Note: the PDK is modified. The flow below ran on IHP SG13G2 with a modified .lib file, in which the cells' delays, pin capacitances and power were randomly rescaled. The results are therefore not those of the original IHP SG13G2. The other PDK files (.lef, .gds, wire RC) are unchanged.

## src/rtl/rsa_crt_decrypt.sv

```systemverilog
// RSA CRT decryption: reduces C mod p and mod q, runs two constant-time modular exponentiations
// in parallel, then recombines with Garner's formula. Latency is fixed and independent of the data.
module rsa_crt_decrypt #(
    parameter int W = 32
) (
    input  logic             clk,
    input  logic             rst,
    input  logic             start,
    input  logic [W-1:0]     C,
    input  logic [W/2-1:0]   p,
    input  logic [W/2-1:0]   q,
    input  logic [W/2-1:0]   dp,
    input  logic [W/2-1:0]   dq,
    input  logic [W/2-1:0]   qinv,
    output logic [W-1:0]     m,
    output logic             busy,
    output logic             done
);
    localparam int H  = W / 2;
    localparam int BW = $clog2(H);
    localparam logic [BW-1:0] BIT_LAST = BW'(H - 1);

    typedef enum logic [2:0] {IDLE, REDUCE, EXP, HMUL, RECOMB, FIN} state_t;

    state_t         state_reg;
    logic [W-1:0]   c_reg, prod_reg, m_reg;
    logic [H-1:0]   qinv_reg, h_reg;
    logic [BW-1:0]  step_reg, bit_reg;
    logic           phase_reg, busy_reg, done_reg;

    // Index 0 works modulo p, index 1 modulo q.
    logic [H-1:0]   n_reg   [2];
    logic [H-1:0]   e_reg   [2];
    logic [H-1:0]   r_reg   [2];
    logic [H-1:0]   x_reg   [2];
    logic [H+1:0]   acc_reg [2];

    logic [H:0]     red_sh   [2];
    logic [H-1:0]   red_next [2];
    logic [H-1:0]   mm_a     [2];
    logic [H-1:0]   mm_b     [2];
    logic [H+1:0]   mm_next  [2];

    logic           last_step;
    logic [BW-1:0]  bsel, esel;
    logic [H-1:0]   t_diff;
    logic [W-1:0]   prod_next, m_int;

    // One interleaved shift-and-add modular multiplication step; stays below n when inputs are below n.
    function automatic logic [H+1:0] mm_step(input logic [H+1:0] acc, input logic [H-1:0] a,
                                             input logic [H-1:0] n, input logic b);
        logic [H+1:0] t, nn;
        nn = {2'b00, n};
        t  = {acc[H:0], 1'b0};
        if (t >= nn) t = t - nn;
        if (b) t = t + {2'b00, a};
        if (t >= nn) t = t - nn;
        return t;
    endfunction

    assign last_step = (step_reg == BIT_LAST);
    assign bsel      = BIT_LAST - step_reg;
    assign esel      = BIT_LAST - bit_reg;

    // m2 < q < p, so a single add of p brings a negative difference back into range.
    assign t_diff = (x_reg[0] >= x_reg[1]) ? x_reg[0] - x_reg[1]
                                            : x_reg[0] + n_reg[0] - x_reg[1];

    generate
        for (genvar gi = 0; gi < 2; gi++) begin : g_unit
            assign red_sh[gi]   = {r_reg[gi], c_reg[W-1]};
            assign red_next[gi] = H'((red_sh[gi] >= {1'b0, n_reg[gi]}) ?
                                     red_sh[gi] - {1'b0, n_reg[gi]} : red_sh[gi]);
            // In EXP the accumulator is always the left operand: x*x when squaring, x*base when multiplying.
            assign mm_a[gi]     = (state_reg == HMUL) ? qinv_reg : x_reg[gi];
            assign mm_b[gi]     = (state_reg == HMUL) ? t_diff :
                                  (phase_reg ? r_reg[gi] : x_reg[gi]);
            assign mm_next[gi]  = mm_step(acc_reg[gi], mm_a[gi], n_reg[gi], mm_b[gi][bsel]);
        end
    endgenerate

    assign prod_next = {prod_reg[W-2:0], 1'b0} + (h_reg[bsel] ? {{H{1'b0}}, n_reg[1]} : '0);
    assign m_int     = {{H{1'b0}}, x_reg[1]} + prod_next;

    always_ff @(posedge clk) begin
        if (rst) begin
            state_reg <= IDLE;
            c_reg     <= '0;
            prod_reg  <= '0;
            m_reg     <= '0;
            qinv_reg  <= '0;
            h_reg     <= '0;
            step_reg  <= '0;
            bit_reg   <= '0;
            phase_reg <= 1'b0;
            busy_reg  <= 1'b0;
            done_reg  <= 1'b0;
            for (int u = 0; u < 2; u++) begin
                n_reg[u]   <= '0;
                e_reg[u]   <= '0;
                r_reg[u]   <= '0;
                x_reg[u]   <= '0;
                acc_reg[u] <= '0;
            end
        end else begin
            done_reg <= 1'b0;
            case (state_reg)
                IDLE: begin
                    if (start) begin
                        c_reg     <= C;
                        qinv_reg  <= qinv;
                        n_reg[0]  <= p;
                        n_reg[1]  <= q;
                        e_reg[0]  <= dp;
                        e_reg[1]  <= dq;
                        r_reg[0]  <= '0;
                        r_reg[1]  <= '0;
                        m_reg     <= '0;
                        step_reg  <= '0;
                        phase_reg <= 1'b0;
                        busy_reg  <= 1'b1;
                        state_reg <= REDUCE;
                    end
                end
                REDUCE: begin
                    c_reg    <= {c_reg[W-2:0], 1'b0};
                    step_reg <= step_reg + 1'b1;
                    for (int u = 0; u < 2; u++) r_reg[u] <= red_next[u];
                    // W steps are counted as two passes of H steps, phase_reg marking the second.
                    if (last_step) begin
                        step_reg  <= '0;
                        phase_reg <= ~phase_reg;
                        if (phase_reg) begin
                            for (int u = 0; u < 2; u++) begin
                                x_reg[u]   <= H'(1);
                                acc_reg[u] <= '0;
                            end
                            bit_reg   <= '0;
                            phase_reg <= 1'b0;
                            state_reg <= EXP;
                        end
                    end
                end
                EXP: begin
                    step_reg <= step_reg + 1'b1;
                    for (int u = 0; u < 2; u++) acc_reg[u] <= mm_next[u];
                    if (last_step) begin
                        step_reg  <= '0;
                        phase_reg <= ~phase_reg;
                        for (int u = 0; u < 2; u++) begin
                            acc_reg[u] <= '0;
                            if (!phase_reg || e_reg[u][esel]) x_reg[u] <= mm_next[u][H-1:0];
                        end
                        if (phase_reg) begin
                            bit_reg <= bit_reg + 1'b1;
                            if (bit_reg == BIT_LAST) state_reg <= HMUL;
                        end
                    end
                end
                HMUL: begin
                    step_reg   <= step_reg + 1'b1;
                    acc_reg[0] <= mm_next[0];
                    if (last_step) begin
                        step_reg  <= '0;
                        h_reg     <= mm_next[0][H-1:0];
                        prod_reg  <= '0;
                        state_reg <= RECOMB;
                    end
                end
                RECOMB: begin
                    step_reg <= step_reg + 1'b1;
                    prod_reg <= prod_next;
                    if (last_step) begin
                        step_reg  <= '0;
                        m_reg     <= m_int;
                        done_reg  <= 1'b1;
                        busy_reg  <= 1'b0;
                        state_reg <= FIN;
                    end
                end
                FIN:     state_reg <= IDLE;
                default: state_reg <= IDLE;
            endcase
        end
    end

    assign m    = m_reg;
    assign busy = busy_reg;
    assign done = done_reg;
endmodule

```

## config.mk

```make
export PLATFORM = ihp-sg13g2
export DESIGN_NAME = rsa_crt_decrypt
export DESIGN_NICKNAME = d
export VERILOG_FILES = /design/src/rtl/rsa_crt_decrypt.sv
export SDC_FILE = /design/constraint.sdc
export NUM_CORES = 1
export LEC_CHECK = 0
export BUFFER_PORTS_ARGS = -buffer_cell sg13g2_buf_2
export CORE_ASPECT_RATIO = 0.7
export CORE_UTILIZATION = 25
export CTS_BUF_LIST = sg13g2_buf_4
export CTS_CLUSTER_SIZE = 5
export DETAILED_ROUTE_END_ITERATION = 8
export LIB_FILES = /design/modified/sg13g2_stdcell_typ_1p20V_25C.lib
export PLACE_DENSITY = 0.46
export SLEW_MARGIN = 20
export SYNTH_ARGS = -nofsm -noshare
export SYNTH_HDL_FRONTEND = slang
export SYNTH_SLANG_ARGS = --single-unit
```

## constraint.sdc

```tcl
create_clock -name clk -period 10.2 [get_ports clk]
set_clock_uncertainty 0.05 [all_clocks]
set_input_delay 2.04 -clock clk [delete_from_list [all_inputs] [get_ports clk]]
set_output_delay 2.04 -clock clk [all_outputs]
set_load 0.02 [all_outputs]
```

## ihp-sg13g2_excerpts/config.mk

```make
# Some lines of ihp-sg13g2/config.mk
# A value set with ?= is a default, which the design's own settings replace.
export DONT_USE_CELLS += \
sg13g2_lgcp_1 \
sg13g2_sighold \
sg13g2_slgcp_1 \
sg13g2_dfrbp_2
export IO_PLACER_V ?= Metal2
export IO_PLACER_H ?= Metal3
export CORE_MARGIN ?= 17.5
export PLACE_DENSITY ?= 0.65
export MIN_ROUTING_LAYER    ?= Metal2
export MAX_ROUTING_LAYER    ?= Metal5
```

## ihp-sg13g2_excerpts/tech.lef

```lef
# Some lines of ihp-sg13g2/lef/sg13g2_tech.lef
LAYER Metal2
  TYPE ROUTING ;
  DIRECTION VERTICAL ;
  PITCH 0.48 ;
  WIDTH 0.20 ;
END Metal2
LAYER Metal3
  TYPE ROUTING ;
  DIRECTION HORIZONTAL ;
  PITCH 0.42 ;
  WIDTH 0.20 ;
END Metal3
LAYER Metal4
  TYPE ROUTING ;
  DIRECTION VERTICAL ;
  PITCH 0.48 ;
  WIDTH 0.20 ;
END Metal4
LAYER Metal5
  TYPE ROUTING ;
  DIRECTION HORIZONTAL ;
  PITCH 0.42 ;
  WIDTH 0.20 ;
END Metal5
# Some lines of ihp-sg13g2/lef/sg13g2_stdcell.lef
SITE CoreSite
  CLASS CORE ;
  SIZE 0.48 BY 3.78 ;
END CoreSite
```

## ihp-sg13g2_excerpts/setRC.tcl

```tcl
# Some lines of ihp-sg13g2/setRC.tcl
# kohm/um and pF/um, for estimates until the routed wires are extracted.
set_layer_rc -layer Metal2 -resistance 2.53519E-03 -capacitance 1.69121E-04
set_layer_rc -layer Metal3 -resistance 1.54329E-03 -capacitance 1.82832E-04
set_layer_rc -layer Metal4 -resistance 6.31424E-04 -capacitance 1.66454E-04
set_layer_rc -layer Metal5 -resistance 6.84051E-04 -capacitance 8.57431E-05
set_wire_rc -signal -resistance 2.07259E-03 -capacitance 1.73072E-04
set_wire_rc -clock -resistance 2.48603E-03 -capacitance 1.44812E-04
```

## ihp-sg13g2_excerpts/modified/cells.lib

```liberty
/* modified .lib (not the original values) */
/* An excerpt, not the whole library; the values are the modified ones that the flow read. Cells:
   for some kinds of gate, the type with the most total area after synthesis of run 1. Some cells of
   the worst setup path after synthesis of run 1 are included. Delay tables are given for some arcs
   of that path, cut to the rows and columns near its slews and loads. Of an arc's conditions, only
   those that set its delay on the path are kept. The other tables are samples, cut to their first
   index points. Other cells, attributes and tables are omitted. */
/* /design/modified/sg13g2_stdcell_typ_1p20V_25C.lib (modified) */
library (sg13g2_stdcell_typ_1p20V_25C) {
  delay_model : table_lookup;
  capacitive_load_unit (1,pf);
  leakage_power_unit : "1pW";
  time_unit : "1ns";
  voltage_unit : "1V";
  nom_voltage : 1.2;
  power_lut_template (POWER_7x7ds1) {
    variable_1 : input_transition_time;
    variable_2 : total_output_net_capacitance;
  }
  lu_table_template (TIMING_DELAY_7x7ds1) {
    variable_1 : input_net_transition;
    variable_2 : total_output_net_capacitance;
  }
  power_lut_template (passive_POWER_7x1ds1) {
    variable_1 : input_transition_time;
  }
  cell (sg13g2_a21oi_1) {
    area : 9.072;
    cell_leakage_power : 112.187;
    pin (Y) {
      direction : "output";
      function : "!((A1*A2)+B1)";
    }
    pin (A1) {
      direction : "input";
      capacitance : 0.00283308;
    }
    pin (A2) {
      direction : "input";
      capacitance : 0.00286652;
    }
    pin (B1) {
      direction : "input";
      capacitance : 0.00270559;
    }
  }
  cell (sg13g2_a221oi_1) {
    area : 14.5152;
    pin (Y) {
      direction : "output";
      function : "!((A1*A2)+(B1*B2)+C1)";
      timing () {
        related_pin : "A1";
        timing_sense : negative_unate;
        timing_type : combinational;
        when : "(A2 * B1 * !B2 * !C1)";
        cell_rise (TIMING_DELAY_7x7ds1) {
          index_1 ("0.0186, 0.0966, 0.174");
          index_2 ("0.001, 0.0234");
          values ( \
            "0.135623, 0.390335", \
            "0.171624, 0.429006", \
            "0.19661, 0.458156" \
          );
        }
      }
    }
    pin (A1) {
      direction : "input";
      capacitance : 0.00278856;
    }
    pin (A2) {
      direction : "input";
      capacitance : 0.00282232;
    }
    pin (B1) {
      direction : "input";
      capacitance : 0.00274906;
    }
    pin (B2) {
      direction : "input";
      capacitance : 0.00283935;
    }
    pin (C1) {
      direction : "input";
      capacitance : 0.00268455;
    }
  }
  cell (sg13g2_and2_1) {
    area : 9.072;
    cell_leakage_power : 70.1811;
    pin (X) {
      direction : "output";
      function : "(A*B)";
      timing () {
        related_pin : "A";
        timing_sense : positive_unate;
        timing_type : combinational;
        cell_rise (TIMING_DELAY_7x7ds1) {
          index_1 ("0.0186, 0.0966");
          index_2 ("0.001, 0.0234, 0.039");
          values ( \
            "0.08022, 0.163449, 0.21633", \
            "0.11917, 0.203576, 0.256365" \
          );
        }
      }
    }
    pin (A) {
      direction : "input";
      capacitance : 0.00345788;
    }
    pin (B) {
      direction : "input";
      capacitance : 0.00344912;
    }
  }
  cell (sg13g2_buf_1) {
    area : 7.2576;
    cell_leakage_power : 59.5712;
    pin (X) {
      direction : "output";
      function : "A";
    }
    pin (A) {
      direction : "input";
      capacitance : 0.00285187;
    }
  }
  cell (sg13g2_buf_4) {
    area : 14.5152;
    pin (X) {
      direction : "output";
      function : "A";
      timing () {
        related_pin : "A";
        timing_sense : positive_unate;
        timing_type : combinational;
        cell_fall (TIMING_DELAY_7x7ds1) {
          index_1 ("0.0966, 0.174, 0.3294");
          index_2 ("0.001, 0.0936");
          values ( \
            "0.155758, 0.257486", \
            "0.194259, 0.299241", \
            "0.249045, 0.361583" \
          );
        }
      }
    }
    pin (A) {
      direction : "input";
      capacitance : 0.00466471;
    }
  }
  cell (sg13g2_dfrbpq_1) {
    area : 48.9888;
    cell_leakage_power : 546.252;
    pin (Q) {
      direction : "output";
      function : "IQ";
      timing () {
        related_pin : "CLK";
        timing_sense : non_unate;
        timing_type : rising_edge;
        cell_rise (TIMING_DELAY_7x7ds1) {
          index_1 ("0.0186, 0.0966, 0.174");
          index_2 ("0.001, 0.0234");
          values ( \
            "0.229779, 0.325687", \
            "0.285008, 0.381762", \
            "0.322741, 0.419318" \
          );
        }
      }
    }
    pin (CLK) {
      direction : "input";
      capacitance : 0.00301895;
      internal_power () {
        rise_power (passive_POWER_7x1ds1) {
          index_1 ("0.0186, 0.0966");
          values ( \
            "0.0127038, 0.0122596" \
          );
        }
      }
    }
    pin (D) {
      direction : "input";
      capacitance : 0.00154739;
    }
    pin (RESET_B) {
      direction : "input";
      capacitance : 0.00554446;
    }
    ff (IQ,IQN) {
      clear : "RESET_B'";
      clocked_on : "CLK";
      next_state : "D";
    }
  }
  cell (sg13g2_inv_1) {
    area : 5.4432;
    cell_leakage_power : 41.5821;
    pin (Y) {
      direction : "output";
      function : "!(A)";
      timing () {
        related_pin : "A";
        timing_sense : negative_unate;
        timing_type : combinational;
        cell_rise (TIMING_DELAY_7x7ds1) {
          index_1 ("0.0186, 0.0966");
          index_2 ("0.001, 0.0234");
          values ( \
            "0.0271454, 0.112064", \
            "0.0525801, 0.16814" \
          );
        }
      }
    }
    pin (A) {
      direction : "input";
      capacitance : 0.00266673;
    }
  }
  cell (sg13g2_mux2_1) {
    area : 18.144;
    cell_leakage_power : 199.535;
    pin (X) {
      direction : "output";
      function : "(!S*A0)+(S*A1)";
      timing () {
        related_pin : "A0";
        timing_sense : positive_unate;
        timing_type : combinational;
        cell_rise (TIMING_DELAY_7x7ds1) {
          index_1 ("0.0186, 0.0966, 0.174");
          index_2 ("0.001, 0.0234, 0.039");
          values ( \
            "0.0917597, 0.173782, 0.225339", \
            "0.133007, 0.215416, 0.267085", \
            "0.161076, 0.244522, 0.296357" \
          );
        }
      }
    }
    pin (A0) {
      direction : "input";
      capacitance : 0.00258591;
    }
    pin (A1) {
      direction : "input";
      capacitance : 0.00268269;
    }
    pin (S) {
      direction : "input";
      capacitance : 0.00469679;
    }
  }
  cell (sg13g2_nand2_1) {
    area : 7.2576;
    cell_leakage_power : 54.4346;
    pin (Y) {
      direction : "output";
      function : "!(A*B)";
    }
    pin (A) {
      direction : "input";
      capacitance : 0.00291479;
    }
    pin (B) {
      direction : "input";
      capacitance : 0.0030079;
    }
  }
  cell (sg13g2_nand2_2) {
    area : 10.8864;
    pin (Y) {
      direction : "output";
      function : "!(A*B)";
      timing () {
        related_pin : "B";
        timing_sense : negative_unate;
        timing_type : combinational;
        cell_rise (TIMING_DELAY_7x7ds1) {
          index_1 ("0.0186, 0.0966");
          index_2 ("0.001, 0.0468");
          values ( \
            "0.0388881, 0.142713", \
            "0.0770609, 0.210936" \
          );
        }
      }
    }
    pin (A) {
      direction : "input";
      capacitance : 0.00564754;
    }
    pin (B) {
      direction : "input";
      capacitance : 0.00577026;
    }
  }
  cell (sg13g2_nor2_1) {
    area : 7.2576;
    cell_leakage_power : 68.8265;
    pin (Y) {
      direction : "output";
      function : "!(A+B)";
      timing () {
        related_pin : "A";
        timing_sense : negative_unate;
        timing_type : combinational;
        cell_rise (TIMING_DELAY_7x7ds1) {
          index_1 ("0.0186, 0.0966");
          index_2 ("0.001, 0.0234, 0.039");
          values ( \
            "0.0599855, 0.247271, 0.375655", \
            "0.0938232, 0.291777, 0.420593" \
          );
        }
      }
    }
    pin (A) {
      direction : "input";
      capacitance : 0.00389207;
    }
    pin (B) {
      direction : "input";
      capacitance : 0.0037364;
    }
  }
  cell (sg13g2_o21ai_1) {
    area : 9.072;
    cell_leakage_power : 108.91;
    pin (Y) {
      direction : "output";
      function : "!((A1+A2)*B1)";
      timing () {
        related_pin : "B1";
        timing_sense : negative_unate;
        timing_type : combinational;
        when : "(!A1 * A2)";
        cell_rise (TIMING_DELAY_7x7ds1) {
          index_1 ("0.0186, 0.0966");
          index_2 ("0.001, 0.0234, 0.039");
          values ( \
            "0.0382685, 0.15164, 0.22798", \
            "0.0729883, 0.214994, 0.292994" \
          );
        }
      }
      internal_power () {
        related_pin : "B1";
        rise_power (POWER_7x7ds1) {
          index_1 ("0.0186, 0.0966");
          index_2 ("0.001, 0.0234, 0.039");
          values ( \
            "0.00231303, 0.00301445, 0.00300404", \
            "0.00210356, 0.00269209, 0.00274531" \
          );
        }
      }
    }
    pin (A1) {
      direction : "input";
      capacitance : 0.0030344;
    }
    pin (A2) {
      direction : "input";
      capacitance : 0.00300654;
    }
    pin (B1) {
      direction : "input";
      capacitance : 0.00288867;
    }
  }
  cell (sg13g2_or2_1) {
    area : 9.072;
    cell_leakage_power : 95.3628;
    pin (X) {
      direction : "output";
      function : "(A+B)";
    }
    pin (A) {
      direction : "input";
      capacitance : 0.00229594;
    }
    pin (B) {
      direction : "input";
      capacitance : 0.00213632;
    }
  }
  cell (sg13g2_or3_1) {
    area : 12.7008;
    pin (X) {
      direction : "output";
      function : "(A+B+C)";
      timing () {
        related_pin : "A";
        timing_sense : positive_unate;
        timing_type : combinational;
        cell_rise (TIMING_DELAY_7x7ds1) {
          index_1 ("0.0186, 0.0966, 0.174");
          index_2 ("0.001, 0.0234");
          values ( \
            "0.0593919, 0.121621", \
            "0.0970066, 0.159599", \
            "0.12258, 0.186177" \
          );
        }
      }
    }
    pin (A) {
      direction : "input";
      capacitance : 0.00241263;
    }
    pin (B) {
      direction : "input";
      capacitance : 0.0023507;
    }
    pin (C) {
      direction : "input";
      capacitance : 0.00223486;
    }
  }
  cell (sg13g2_tiehi) {
    area : 7.2576;
    cell_leakage_power : 63.292;
    pin (L_HI) {
      direction : "output";
      function : "1";
    }
  }
  cell (sg13g2_xnor2_1) {
    area : 14.5152;
    cell_leakage_power : 151.918;
    pin (Y) {
      direction : "output";
      function : "!(A^B)";
      internal_power () {
        related_pin : "B";
        rise_power (POWER_7x7ds1) {
          index_1 ("0.0186, 0.0966");
          index_2 ("0.001, 0.0234, 0.039");
          values ( \
            "0.00859103, 0.00855533, 0.00836042", \
            "0.00822687, 0.00839713, 0.00835575" \
          );
        }
      }
    }
    pin (A) {
      direction : "input";
      capacitance : 0.00685858;
    }
    pin (B) {
      direction : "input";
      capacitance : 0.00620774;
    }
  }
  cell (sg13g2_xor2_1) {
    area : 14.5152;
    pin (X) {
      direction : "output";
      function : "(A^B)";
      timing () {
        related_pin : "B";
        timing_sense : non_unate;
        timing_type : combinational;
        cell_rise (TIMING_DELAY_7x7ds1) {
          index_1 ("0.0186, 0.0966, 0.174");
          index_2 ("0.001, 0.0234, 0.039");
          values ( \
            "0.0614687, 0.223403, 0.333424", \
            "0.093584, 0.262664, 0.373229", \
            "0.111954, 0.295779, 0.407715" \
          );
        }
      }
    }
    pin (A) {
      direction : "input";
      capacitance : 0.00700923;
    }
    pin (B) {
      direction : "input";
      capacitance : 0.00626544;
    }
  }
}
```

Results with the modified .lib:
-- Use of the excerpt's cells after synthesis of run 1
- instances and area (cell type ; count ; area of all instances (um^2)):
    dfrbpq_1 ; 303 ; 14843.6
    xnor2_1 ; 269 ; 3904.6
    o21ai_1 ; 311 ; 2821.4
    nand2_1 ; 349 ; 2532.9
    nor2_1 ; 338 ; 2453.1
    buf_1 ; 249 ; 1807.1
    a21oi_1 ; 191 ; 1732.8
    mux2_1 ; 74 ; 1342.7
    xor2_1 ; 86 ; 1248.3
    inv_1 ; 201 ; 1094.1
    and2_1 ; 115 ; 1043.3
    a221oi_1 ; 67 ; 972.5
    buf_4 ; 43 ; 624.2
    or2_1 ; 42 ; 381.0
    or3_1 ; 25 ; 317.5
    nand2_2 ; 14 ; 152.4
    tiehi ; 1 ; 7.3
    types not in the excerpt (25) ; 919 ; 10399.6
    total ; 3597 ; 47678.2

-- Cell delays on the worst setup path before layout of run 1
Ideal clock, no wire load.
- kind: reg2reg
- launch clock arrival: 0.0000 ns
- arc by arc (cell type ; pins ; transitions ; input slew (ns) ; load (pF) ; arc delay (ns) ; output arrival (ns)):
    dfrbpq_1 ; CLK->Q ; rise->rise ; 0.0000 ; 0.0218 ; 0.3057 ; 0.3057
    buf_16 ; A->X ; rise->rise ; 0.1428 ; 0.0300 ; 0.1780 ; 0.4837
    nand2_2 ; B->Y ; rise->fall ; 0.0427 ; 0.0191 ; 0.1296 ; 0.6132
    a221oi_1 ; A2->Y ; fall->rise ; 0.1129 ; 0.0095 ; 0.2920 ; 0.9052
    o21ai_1 ; A2->Y ; rise->fall ; 0.2393 ; 0.0045 ; 0.1498 ; 1.0550
    buf_4 ; A->X ; fall->fall ; 0.1041 ; 0.0118 ; 0.1714 ; 1.2264
    a221oi_1 ; B2->Y ; fall->rise ; 0.0425 ; 0.0034 ; 0.1743 ; 1.4007
    buf_2 ; A->X ; rise->rise ; 0.1429 ; 0.0159 ; 0.2050 ; 1.6057
    or3_1 ; A->X ; rise->rise ; 0.0754 ; 0.0063 ; 0.1016 ; 1.7073
    nand3_1 ; C->Y ; rise->fall ; 0.0362 ; 0.0032 ; 0.1211 ; 1.8284
    buf_2 ; A->X ; fall->fall ; 0.0903 ; 0.0171 ; 0.1816 ; 2.0099
    a221oi_1 ; A1->Y ; fall->rise ; 0.0638 ; 0.0047 ; 0.1992 ; 2.2092
    (+16 left out) ; n/a ; n/a ; n/a ; n/a ; n/a ; n/a
    nand4_1 ; D->Y ; rise->fall ; 0.0874 ; 0.0045 ; 0.2113 ; 5.2909
    buf_4 ; A->X ; fall->fall ; 0.1512 ; 0.0176 ; 0.2016 ; 5.4925
    o21ai_1 ; B1->Y ; fall->rise ; 0.0522 ; 0.0032 ; 0.0654 ; 5.5579
    nand4_1 ; C->Y ; rise->fall ; 0.1156 ; 0.0045 ; 0.2177 ; 5.7755
    buf_4 ; A->X ; fall->fall ; 0.1524 ; 0.0289 ; 0.2149 ; 5.9904
    nand2_2 ; B->Y ; fall->rise ; 0.0644 ; 0.0110 ; 0.0878 ; 6.0782
    buf_8 ; A->X ; rise->rise ; 0.0776 ; 0.0399 ; 0.1558 ; 6.2340
    buf_16 ; A->X ; rise->rise ; 0.0555 ; 0.0546 ; 0.1318 ; 6.3658
    nand2_2 ; A->Y ; rise->fall ; 0.0453 ; 0.0062 ; 0.0744 ; 6.4402
    xor2_1 ; B->X ; fall->rise ; 0.0636 ; 0.0126 ; 0.1660 ; 6.6062
    nor2_1 ; A->Y ; rise->fall ; 0.1919 ; 0.0039 ; 0.1164 ; 6.7226
    nor2_1 ; A->Y ; fall->rise ; 0.0774 ; 0.0015 ; 0.0902 ; 6.8128
- data arrival time: 6.8128 ns
- data required time: 9.9566 ns
- path slack: 3.1439 ns

Results with the modified .lib:
==> impl_metrics.json, run 1 <==
{
  "status": "finished with violations",
  "violations": "max-fanout violations",
  "die-height_um": 400,
  "num_vias": 25000,
  "cap_violations": 0,
  "total_leakage_power_nw": 9390,
  "io_pins": 149,
  "drv_slew": 0,
  "core_mm2": 0.189,
  "cp_num_buf_inv": 6,
  "grt_util_all_layers_pct": 7.85,
  "synth_cells": 3597,
  "fillerInstances": 13200,
  "synth_warnings": 1,
  "viasPerCell": 6.25,
  "end_kind": "flop",
  "yosysSeqAreaShare_pct": 31.1,
  "cp_top_family": "simple AND/OR/NAND/NOR gates",
  "rows": 96,
  "syn_area_mm2": 0.0477,
  "remaining_drc_errors": 0,
  "grt_pass1_vias": 25800,
  "power.density_mw_per_mm2": 67.9,
  "largest_register_ffs": 34,
  "antennaDiodeCount": 0,
  "final_cell_mix": "349 x nand2_1, 338 x nor2_1, 311 x o21ai_1, 303 x dfrbpq_1, 303 x tiehi",
  "gp_congestion": 0.501,
  "clk_latency_ps": 1010,
  "holdWs_ps": 406,
  "grt_start_max_net_pins": 17,
  "cts_htree_levels": 4,
  "peakVddDrop_v": 0.00189,
  "syn2layout_area_growth_pct": 6.49,
  "route.detailed.wl_per_inst_um": 34.3,
  "antenna_found_initial": 1,
  "clock-sinks": 303,
  "hpwlAfterDp_mm": 112,
  "min_path_type": "flop to flop",
  "layout_commonest_cell": "nand2_1",
  "path_common_cell": "o21ai_1",
  "tightest_slew_ps": 1170,
  "tns_ps": 0,
  "clockBufferDepth": 3,
  "critPathLaunchType": "flop",
  "dr.pass1.iters": 5,
  "max_stage_delay_ps": 460,
  "crit_path_max_fanout": 8,
  "syn-mean-instance-area_um2": 13.3,
  "p_total_mw": 3.45,
  "required_ps": 10960,
  "rsz0062_at_grt": "false",
  "drive_gt1_share_pct": 7.47,
  "antenna_left": 0,
  "grt_remaining_overflow": 0,
  "holdBufCountCts": 0,
  "cts_root_buf": "buf_4",
  "initial_core_util_pct": 25.2,
  "io_buffers": 148,
  "final.min_clock_period_ps": 9440,
  "drt_iter0_drc": 1215,
  "tap_cells": 0,
  "fmax_mhz": 106,
  "cts_tree": "built",
  "synth_cell_type_count": 42,
  "criticalPathCategory": "flop to flop",
  "hold_viol_final": 0,
  "worstPathArrival_ps": 10210,
  "setup_viol": 0,
  "cts.repair.resized": 0,
  "clk_pin_slew_ps": 90,
  "ys_ff_latch": 303,
  "routed_wl_mm": 137,
  "cts_made_buffers": 79,
  "fin_crit_sh_pct": 92.6,
  "nets": 4112,
  "relSlewSlack_pct": 53.2,
  "die_x_um": 557,
  "drv_fanout": 1,
  "grt_pass1_wl_mm": 197,
  "fp.dieArea_mm2": 0.223,
  "cpMaxStageDelayCell": "dfrbpq_1"
}
-- through the flow --
stage               worst slack, ps  instance area [um^2]  instances  utilization (%)
finish                          755                 50800       4001             26.8
global route                    103                 50800       4001             26.8
CTS                             239                 50600       3979             26.7
detailed placement              291                 49400       3894             26.1
global placement                448                 49400       3894             26.1
floorplan                      3140                 49900       3899                -
-- cell type report --
type / count / area, um^2 / share of cell area [%]
timing repair buffer: 414 / 3310 / 6.52
inverter: 209 / 1160 / 2.28
clock buffer: 81 / 1180 / 2.32
sequential: 303 / 14800 / 29.2
tie: 303 / 2200 / 4.33
clock inverter: 4 / 29.0 / 0.0572
multi-input combinational: 2687 / 28100 / 55.3
-- synthesized netlist by cell type, drive strengths merged --
| cell type | number | area share [%] |
|---|---|---|
| nor3 | 122 | 2.5 |
| nor4 | 36 | 0.98 |
| dfrbpq | 303 | 31 |
| a22oi | 159 | 3.6 |
| or4 | 12 | 0.37 |
| inv | 209 | 2.4 |
| a21o | 89 | 2.4 |
| xnor2 | 269 | 8.2 |
| and2 | 115 | 2.2 |
| or3 | 25 | 0.67 |
| mux4 | 19 | 1.5 |
| o21ai | 311 | 5.9 |
| nand3 | 116 | 2.2 |
| tiehi | 1 | 0.015 |
| mux2 | 74 | 2.8 |
| and4 | 17 | 0.52 |
| nand3b | 23 | 0.61 |
| nand4 | 27 | 0.62 |
| xor2 | 86 | 2.6 |
| nor2 | 339 | 5.2 |
| nor2b | 59 | 1.1 |
| or2 | 42 | 0.80 |
| nand2b | 91 | 1.8 |
| buf | 397 | 7.6 |
| and3 | 30 | 0.80 |
| a21oi | 196 | 3.8 |
| nand2 | 363 | 5.6 |
| a221oi | 67 | 2.0 |
-- tightest hold or removal path: stages, from the launching register on --
cell and delay, ps:
dfrbpq_1 290, nand2_1 60, o21ai_1 60
-- logic make-up after synthesis --
group | after synthesis | share of synthesized area (%)
simple gates | 1417 | 26.0
compound gates | 822 | 17.7
buf+inv | 606 | 10.0
xor+xnor | 355 | 10.8
flops | 303 | 31.1
mux | 93 | 4.33
other cells | 1 | 0.0152
-- power breakdown --
group          switching [mW]  internal (mW)  total [mW]
sequential             0.0343           1.89        1.93
clock                   0.375          0.369       0.753
combinational           0.454          0.316       0.771
total                   0.863           2.58        3.45
-- metal layers --
metal   routed length (um)  vias to the layer above  share of wire (%)  track usage [%]
Metal1                   -                    12900                  -                -
Metal2               56800                    11800                 41             14.5
Metal3               78100                      397                 57             16.4
Metal4                2250                       18                1.6           0.0521
Metal5                 175                        -               0.13           0.0136
-- path summary, 6_finish.rpt --
check / to / slack (ps) / startpoint / cells past startpoint
worst max-delay path: acc_reg[1][7]$_SDFFE_PP0P_ / 760 / n_reg[0][0]$_SDFFCE_PN0P_ / 34
worst min-delay path: m[25]$_SDFFE_PP0P_ / 410 / m[25]$_SDFFE_PP0P_ / 2
worst max register to register: acc_reg[1][7]$_SDFFE_PP0P_ / 760 / n_reg[0][0]$_SDFFCE_PN0P_ / 34
worst min register to register: m[25]$_SDFFE_PP0P_ / 410 / m[25]$_SDFFE_PP0P_ / 2
-- timing repair --
item,CTS,global route
setup buffers,0,22
hold endpoints to repair,0,0
endpoints found under the setup margin,0,76
Note: power is estimated with default switching activity, not from simulation.
==> run 2, diff against run 1 <==
--- a/config.mk
+++ b/config.mk
@@ -12,7 +12,7 @@
 export CTS_CLUSTER_SIZE = 5
 export DETAILED_ROUTE_END_ITERATION = 8
 export LIB_FILES = /design/modified/sg13g2_stdcell_typ_1p20V_25C.lib
-export PLACE_DENSITY = 0.46
+export PLACE_DENSITY = 0.47
 export SLEW_MARGIN = 20
 export SYNTH_ARGS = -nofsm -noshare
 export SYNTH_HDL_FRONTEND = slang
==> constraint.sdc (replaced) <==
create_clock -name clk -period 7.81 [get_ports clk]
set_clock_uncertainty 0.05 [all_clocks]
set_input_delay 1.562 -clock clk [delete_from_list [all_inputs] [get_ports clk]]
set_output_delay 1.562 -clock clk [all_outputs]
set_load 0.02 [all_outputs]
Results with the modified .lib:
==> run 2 against run 1 <==
The run ends with max-fanout violations, negative setup slack unresolved. Combinational power is 54% higher. Non-clock buffer count is 544 higher. Cell count is 14% higher. Sequential cell count stayed put. Critical path depth is 2 higher. Count of clock-buffer cells in the layout stayed put. First-iteration DRC count is 10% higher. Core utilization is 2.6 points higher. Sequential power is 30% higher. Die area stayed put. Global-route usage is 0.45 points higher. Fmax is 16% higher. Critical endpoint is now acc_reg[0][2]$_DFFE_PP_. Largest power group unchanged.
==> impl_metrics.json, run 2 (synthesis gave the netlist of run 1 again) <==
{
  "rsz0062_at_grt": "true",
  "cp_num_buf_inv": 9,
  "grt_util_all_layers_pct": 8.30,
  "critPathLaunchType": "flop",
  "worstPathArrival_ps": 8910,
  "setup_viol": 66,
  "final_cells": 4545,
  "remaining_drc_errors": 0,
  "end_kind": "flop",
  "peakVddDrop_v": 0.00369,
  "criticalPathCategory": "flop to flop",
  "holdWs_ps": 402,
  "fin_crit_sh_pct": 105,
  "final.min_clock_period_ps": 8170,
  "power.density_mw_per_mm2": 84.0,
  "route.detailed.wl_per_inst_um": 32.0,
  "nets": 4656,
  "gp_congestion": 0.508,
  "initial_core_util_pct": 25.2,
  "r2r-start": "x_reg[0][8]$_SDFFCE_PN0P_",
  "layout_commonest_cell": "buf_1",
  "crit_start": "x_reg[0][8]$_SDFFCE_PN0P_",
  "io_pins": 149,
  "antenna_found_initial": 1,
  "postLayoutSetupSlackWorst_ps": -365,
  "grt_pass1_wl_mm": 209,
  "crit_path_max_fanout": 7,
  "violations": "max-fanout violations, negative setup slack",
  "regToRegSetupSlack_ps": -360,
  "core_mm2": 0.189,
  "relSlewSlack_pct": 52.5,
  "drive_gt1_share_pct": 10.7,
  "dr.pass1.iters": 5,
  "largest_register_ffs": 34,
  "grt_pass1_vias": 27800,
  "grt_start_max_net_pins": 17,
  "cts_root_buf": "buf_4",
  "antennaDiodeCount": 0,
  "utilization_pct": 29.5,
  "cap_violations": 0,
  "fp.dieArea_mm2": 0.223,
  "cp_top_family": "simple AND/OR/NAND/NOR gates",
  "total_leakage_power_nw": 9030,
  "die_x_um": 557,
  "clock-sinks": 303,
  "syn2layout_area_growth_pct": 17.0,
  "clk_latency_ps": 1000,
  "max_stage_delay_ps": 430,
  "io_buffers": 148,
  "cpMaxStageDelayCell": "a221oi_1",
  "dp_cells": 4341,
  "tightest_slew_ps": 1190,
  "cts_tree": "built",
  "path_common_cell": "nand4_1",
  "min_path_type": "flop to flop",
  "grt_remaining_overflow": 0,
  "drt_iter0_drc": 1339,
  "final_cell_mix": "694 x buf_1, 335 x nand2_1, 323 x nor2_1, 311 x o21ai_1, 303 x tiehi",
  "drv_slew": 0,
  "die-height_um": 400,
  "antenna_left": 0,
  "status": "finished with violations",
  "fmax_mhz": 122,
  "cts_made_buffers": 79,
  "routed_wl_mm": 146,
  "required_ps": 8540,
  "tap_cells": 0,
  "clockBufferDepth": 3,
  "hold_viol_final": 0,
  "num_vias": 26900,
  "viasPerCell": 5.93,
  "hpwlAfterDp_mm": 119,
  "clk_pin_slew_ps": 80,
  "worstHoldStart": "m[27]$_SDFFE_PP0P_",
  "drv_fanout": 1,
  "cts_htree_levels": 4,
  "rows": 96
}
==> run 2: changes by cell type in the layout (fill, tap and decap cells not counted), sizes merged <==
| cell | before | now |
|---|---|---|
| buf | 495 | 1039 |
==> run 2: report_power, final <==
part | internal (mW) | switching (mW) | total, mW
Sequential | 2.47 | 0.0413 | 2.51
Combinational | 0.542 | 0.648 | 1.19
Clock | 0.481 | 0.493 | 0.983
==> run 2: through the flow <==
step / power [mW] / setup TNS (ps) / setup slack (ps) / cell area [um^2]
3_5_place_dp: 3.64 / -29820 / -554 / 53100
4_1_cts: 4.62 / -61.6 / -21.2 / 55200
5_1_grt: 4.88 / -56730 / -949 / 55800
2_1_floorplan: 3.35 / 0 / 754 / 49900
3_3_place_gp: 3.64 / -24490 / -433 / 53100
6_report: 4.69 / -13480 / -365 / 55800
==> run 2: worst paths after layout <==
check | end | cells after the start
max | acc_reg[0][2]$_DFFE_PP_ | 36
min | m[27]$_SDFFE_PP0P_ | 2
max reg2reg | acc_reg[0][2]$_DFFE_PP_ | 36
min reg2reg | m[27]$_SDFFE_PP0P_ | 2
==> run 2: worst reg2reg max path, delay by kind of cell, from the launching register on <==
| kind | cells | stage delay, ps |
|---|---|---|
| buf+inv | 9 | 1790 |
| xor+xnor | 1 | 200 |
| compound gates | 11 | 2360 |
| flops | 1 | 380 |
| simple gates | 15 | 3200 |
==> run 2: timing repair <==
item | 4_1_cts | 5_1_grt
setup buffers | 90 | 52
hold endpoints to repair | 0 | 0
cloned | 0 | 0
endpoints found under the setup margin | 82 | 131
resized for setup | 54 | 73
pin swaps | 60 | 109
hold buffers | 0 | 0
==> run 2: cell type report <==
| type | instances | area, um^2 |
|---|---|---|
| fill | 13200 | 133000 |
| inverter | 209 | 1160 |
| clock inverter | 4 | 27.2 |
| clock buffer | 81 | 1180 |
| sequential | 303 | 14900 |
| multi-input combinational | 2687 | 28400 |
| tie | 303 | 2200 |
| timing repair buffer | 958 | 7910 |
==> run 2: routing by layer <==
layer | global-route usage [%] | routed length [um]
Metal5 | 0.0559 | 503
Metal4 | 0.0391 | 3320
Metal3 | 17.1 | 81500
Metal2 | 15.7 | 60200
==> run 3, diff against run 2 <==
--- a/config.mk
+++ b/config.mk
@@ -6,11 +6,11 @@
 export NUM_CORES = 1
 export LEC_CHECK = 0
 export BUFFER_PORTS_ARGS = -buffer_cell sg13g2_buf_2
-export CORE_ASPECT_RATIO = 0.7
 export CORE_UTILIZATION = 25
 export CTS_BUF_LIST = sg13g2_buf_4
 export CTS_CLUSTER_SIZE = 5
 export DETAILED_ROUTE_END_ITERATION = 8
+export GPL_TIMING_DRIVEN = 0
 export LIB_FILES = /design/modified/sg13g2_stdcell_typ_1p20V_25C.lib
 export PLACE_DENSITY = 0.47
 export SLEW_MARGIN = 20
Results with the modified .lib:
==> run 3 against run 2 <==
The flow still finishes with violations (max-fanout violations, negative setup slack). Design area rose by 0.53%. Highest routed layer unchanged. Clock power fell by 0.5%. Sequential cell count did not move. Die area fell by 0.22%.
==> impl_metrics.json, run 3 (synthesis gave the netlist of run 1 again) <==
{
  "grt_pass1_vias": 26700,
  "critPathLaunchType": "flop",
  "antenna_left": 0,
  "cts_made_buffers": 80,
  "initial_core_util_pct": 25.1,
  "largest_register_ffs": 34,
  "nets": 4541,
  "fp.dieArea_mm2": 0.223,
  "drv_slew": 0,
  "cts_root_buf": "buf_4",
  "drive_gt1_share_pct": 14.0,
  "fmax_mhz": 113,
  "die-height_um": 472,
  "die_x_um": 472,
  "io_buffers": 146,
  "final_cell_mix": "452 x buf_1, 335 x nand2_1, 322 x nor2_1, 311 x o21ai_1, 303 x tiehi",
  "cp_top_family": "simple AND/OR/NAND/NOR gates",
  "max_stage_delay_ps": 390,
  "antenna_found_initial": 0,
  "postLayoutSetupSlackWorst_ps": -1040,
  "remaining_drc_errors": 0,
  "cts_tree": "built",
  "drt_iter0_drc": 1583,
  "crit_path_max_fanout": 8,
  "route.detailed.wl_per_inst_um": 35.2,
  "peakVddDrop_v": 0.00444,
  "end_kind": "flop",
  "final.min_clock_period_ps": 8850,
  "core_mm2": 0.190,
  "clk_pin_slew_ps": 70,
  "min_path_type": "flop to flop",
  "num_vias": 27100,
  "viasPerCell": 6.11,
  "drv_fanout": 1,
  "relSlewSlack_pct": 56.5,
  "rsz0062_at_grt": "true",
  "worstPathArrival_ps": 9480,
  "tap_cells": 0,
  "grt_start_max_net_pins": 17,
  "grt_pass1_wl_mm": 218,
  "syn2layout_area_growth_pct": 17.6,
  "cts_htree_levels": 4,
  "total_leakage_power_nw": 9060,
  "cp_num_buf_inv": 13,
  "fin_crit_sh_pct": 113,
  "grt_remaining_overflow": 0,
  "tns_ps": -67240,
  "cap_violations": 0,
  "setup_viol": 83,
  "postPlaceCellArea_mm2": 0.0525,
  "required_ps": 8450,
  "clk_latency_ps": 960,
  "antennaDiodeCount": 0,
  "preCtsSetupSlack_ps": -3220,
  "hold_viol_final": 0,
  "gp_congestion": 0.529,
  "rows": 115,
  "io_pins": 149,
  "grt_util_all_layers_pct": 8.89,
  "tightest_slew_ps": 1090,
  "power.density_mw_per_mm2": 86.1,
  "layout_commonest_cell": "buf_1",
  "cpMaxStageDelayCell": "dfrbpq_2",
  "dr.pass1.iters": 5,
  "final_cell_area_mm2": 0.0561,
  "routed_wl_mm": 156,
  "violations": "max-fanout violations, negative setup slack",
  "status": "finished with violations",
  "holdBufCountCts": 0,
  "clock-sinks": 303,
  "criticalPathCategory": "flop to flop",
  "hpwlAfterDp_mm": 128,
  "clockBufferDepth": 3
}
==> run 3: cell count changes in the layout (fill, tap and decap cells not counted), sizes merged <==
cell  delta
buf    -116
inv      +2
==> run 3: worst reg2reg max path: cells and delay by family, from the launching register on <==
family                    cells  stage delay [ps]
AOI/OAI and AO/OA             7             1600
xor gates and xnor gates      4             1010
buffers and inverters        13             2610
DFF                           1              390
and+or+nand+nor              17             2930
==> run 3: layer usage <==
metal	GRT usage (%)	share of wire (%)	up-vias	routed length [um]
Metal1	-	-	13700	-
Metal2	18.8	45	12600	70500
Metal3	16.2	50	712	78100
Metal4	0.392	3.8	41	5980
Metal5	0.266	0.89	-	1380
==> run 3: timing repair <==
| action | 4_1_cts | 5_1_grt |
|---|---|---|
| gates resized for setup | 221 | 48 |
| endpoints found under the setup margin | 98 | 120 |
| setup buffers | 109 | 28 |
| pin swaps | 98 | 69 |
==> run 3: through the flow <==
stage | hold WS, ps | total power, mW | instances | util (%)
floorplan | 358 | 3.35 | 3899 | -
global placement | 377 | 3.63 | 4045 | 27.0
detailed placement | 383 | 3.68 | 4222 | 27.7
CTS | 414 | 4.80 | 4405 | 29.3
global route | 436 | 5.03 | 4431 | 29.6
finish | 403 | 4.83 | 4431 | 29.6
==> run 3: power by group <==
part	total, mW	switching, mW	internal (mW)
combinational	1.35	0.713	0.642
clock	0.978	0.487	0.483
sequential	2.49	0.0222	2.47
total	4.83	1.22	3.60
==> run 3: cell type report <==
type,count,area [um^2]
inverter,209,1200
multi-input combinational,2687,28400
sequential,303,14900
tie,303,2200
fill,13200,134000
clock inverter,6,45.4
timing repair buffer,458,4620
buffer,384,3530
clock buffer,81,1180
==> run 3: final timing paths <==
check                                  start                    end  slack (ps)  cells after the start
setup / recovery  x_reg[0][11]$_SDFFCE_PN0P_  h_reg[7]$_SDFFE_PP0P_       -1040                     41
hold / removal            m[30]$_SDFFE_PP0P_     m[30]$_SDFFE_PP0P_         400                      2
setup reg to reg  x_reg[0][11]$_SDFFCE_PN0P_  h_reg[7]$_SDFFE_PP0P_       -1040                     41
hold reg to reg           m[30]$_SDFFE_PP0P_     m[30]$_SDFFE_PP0P_         400                      2
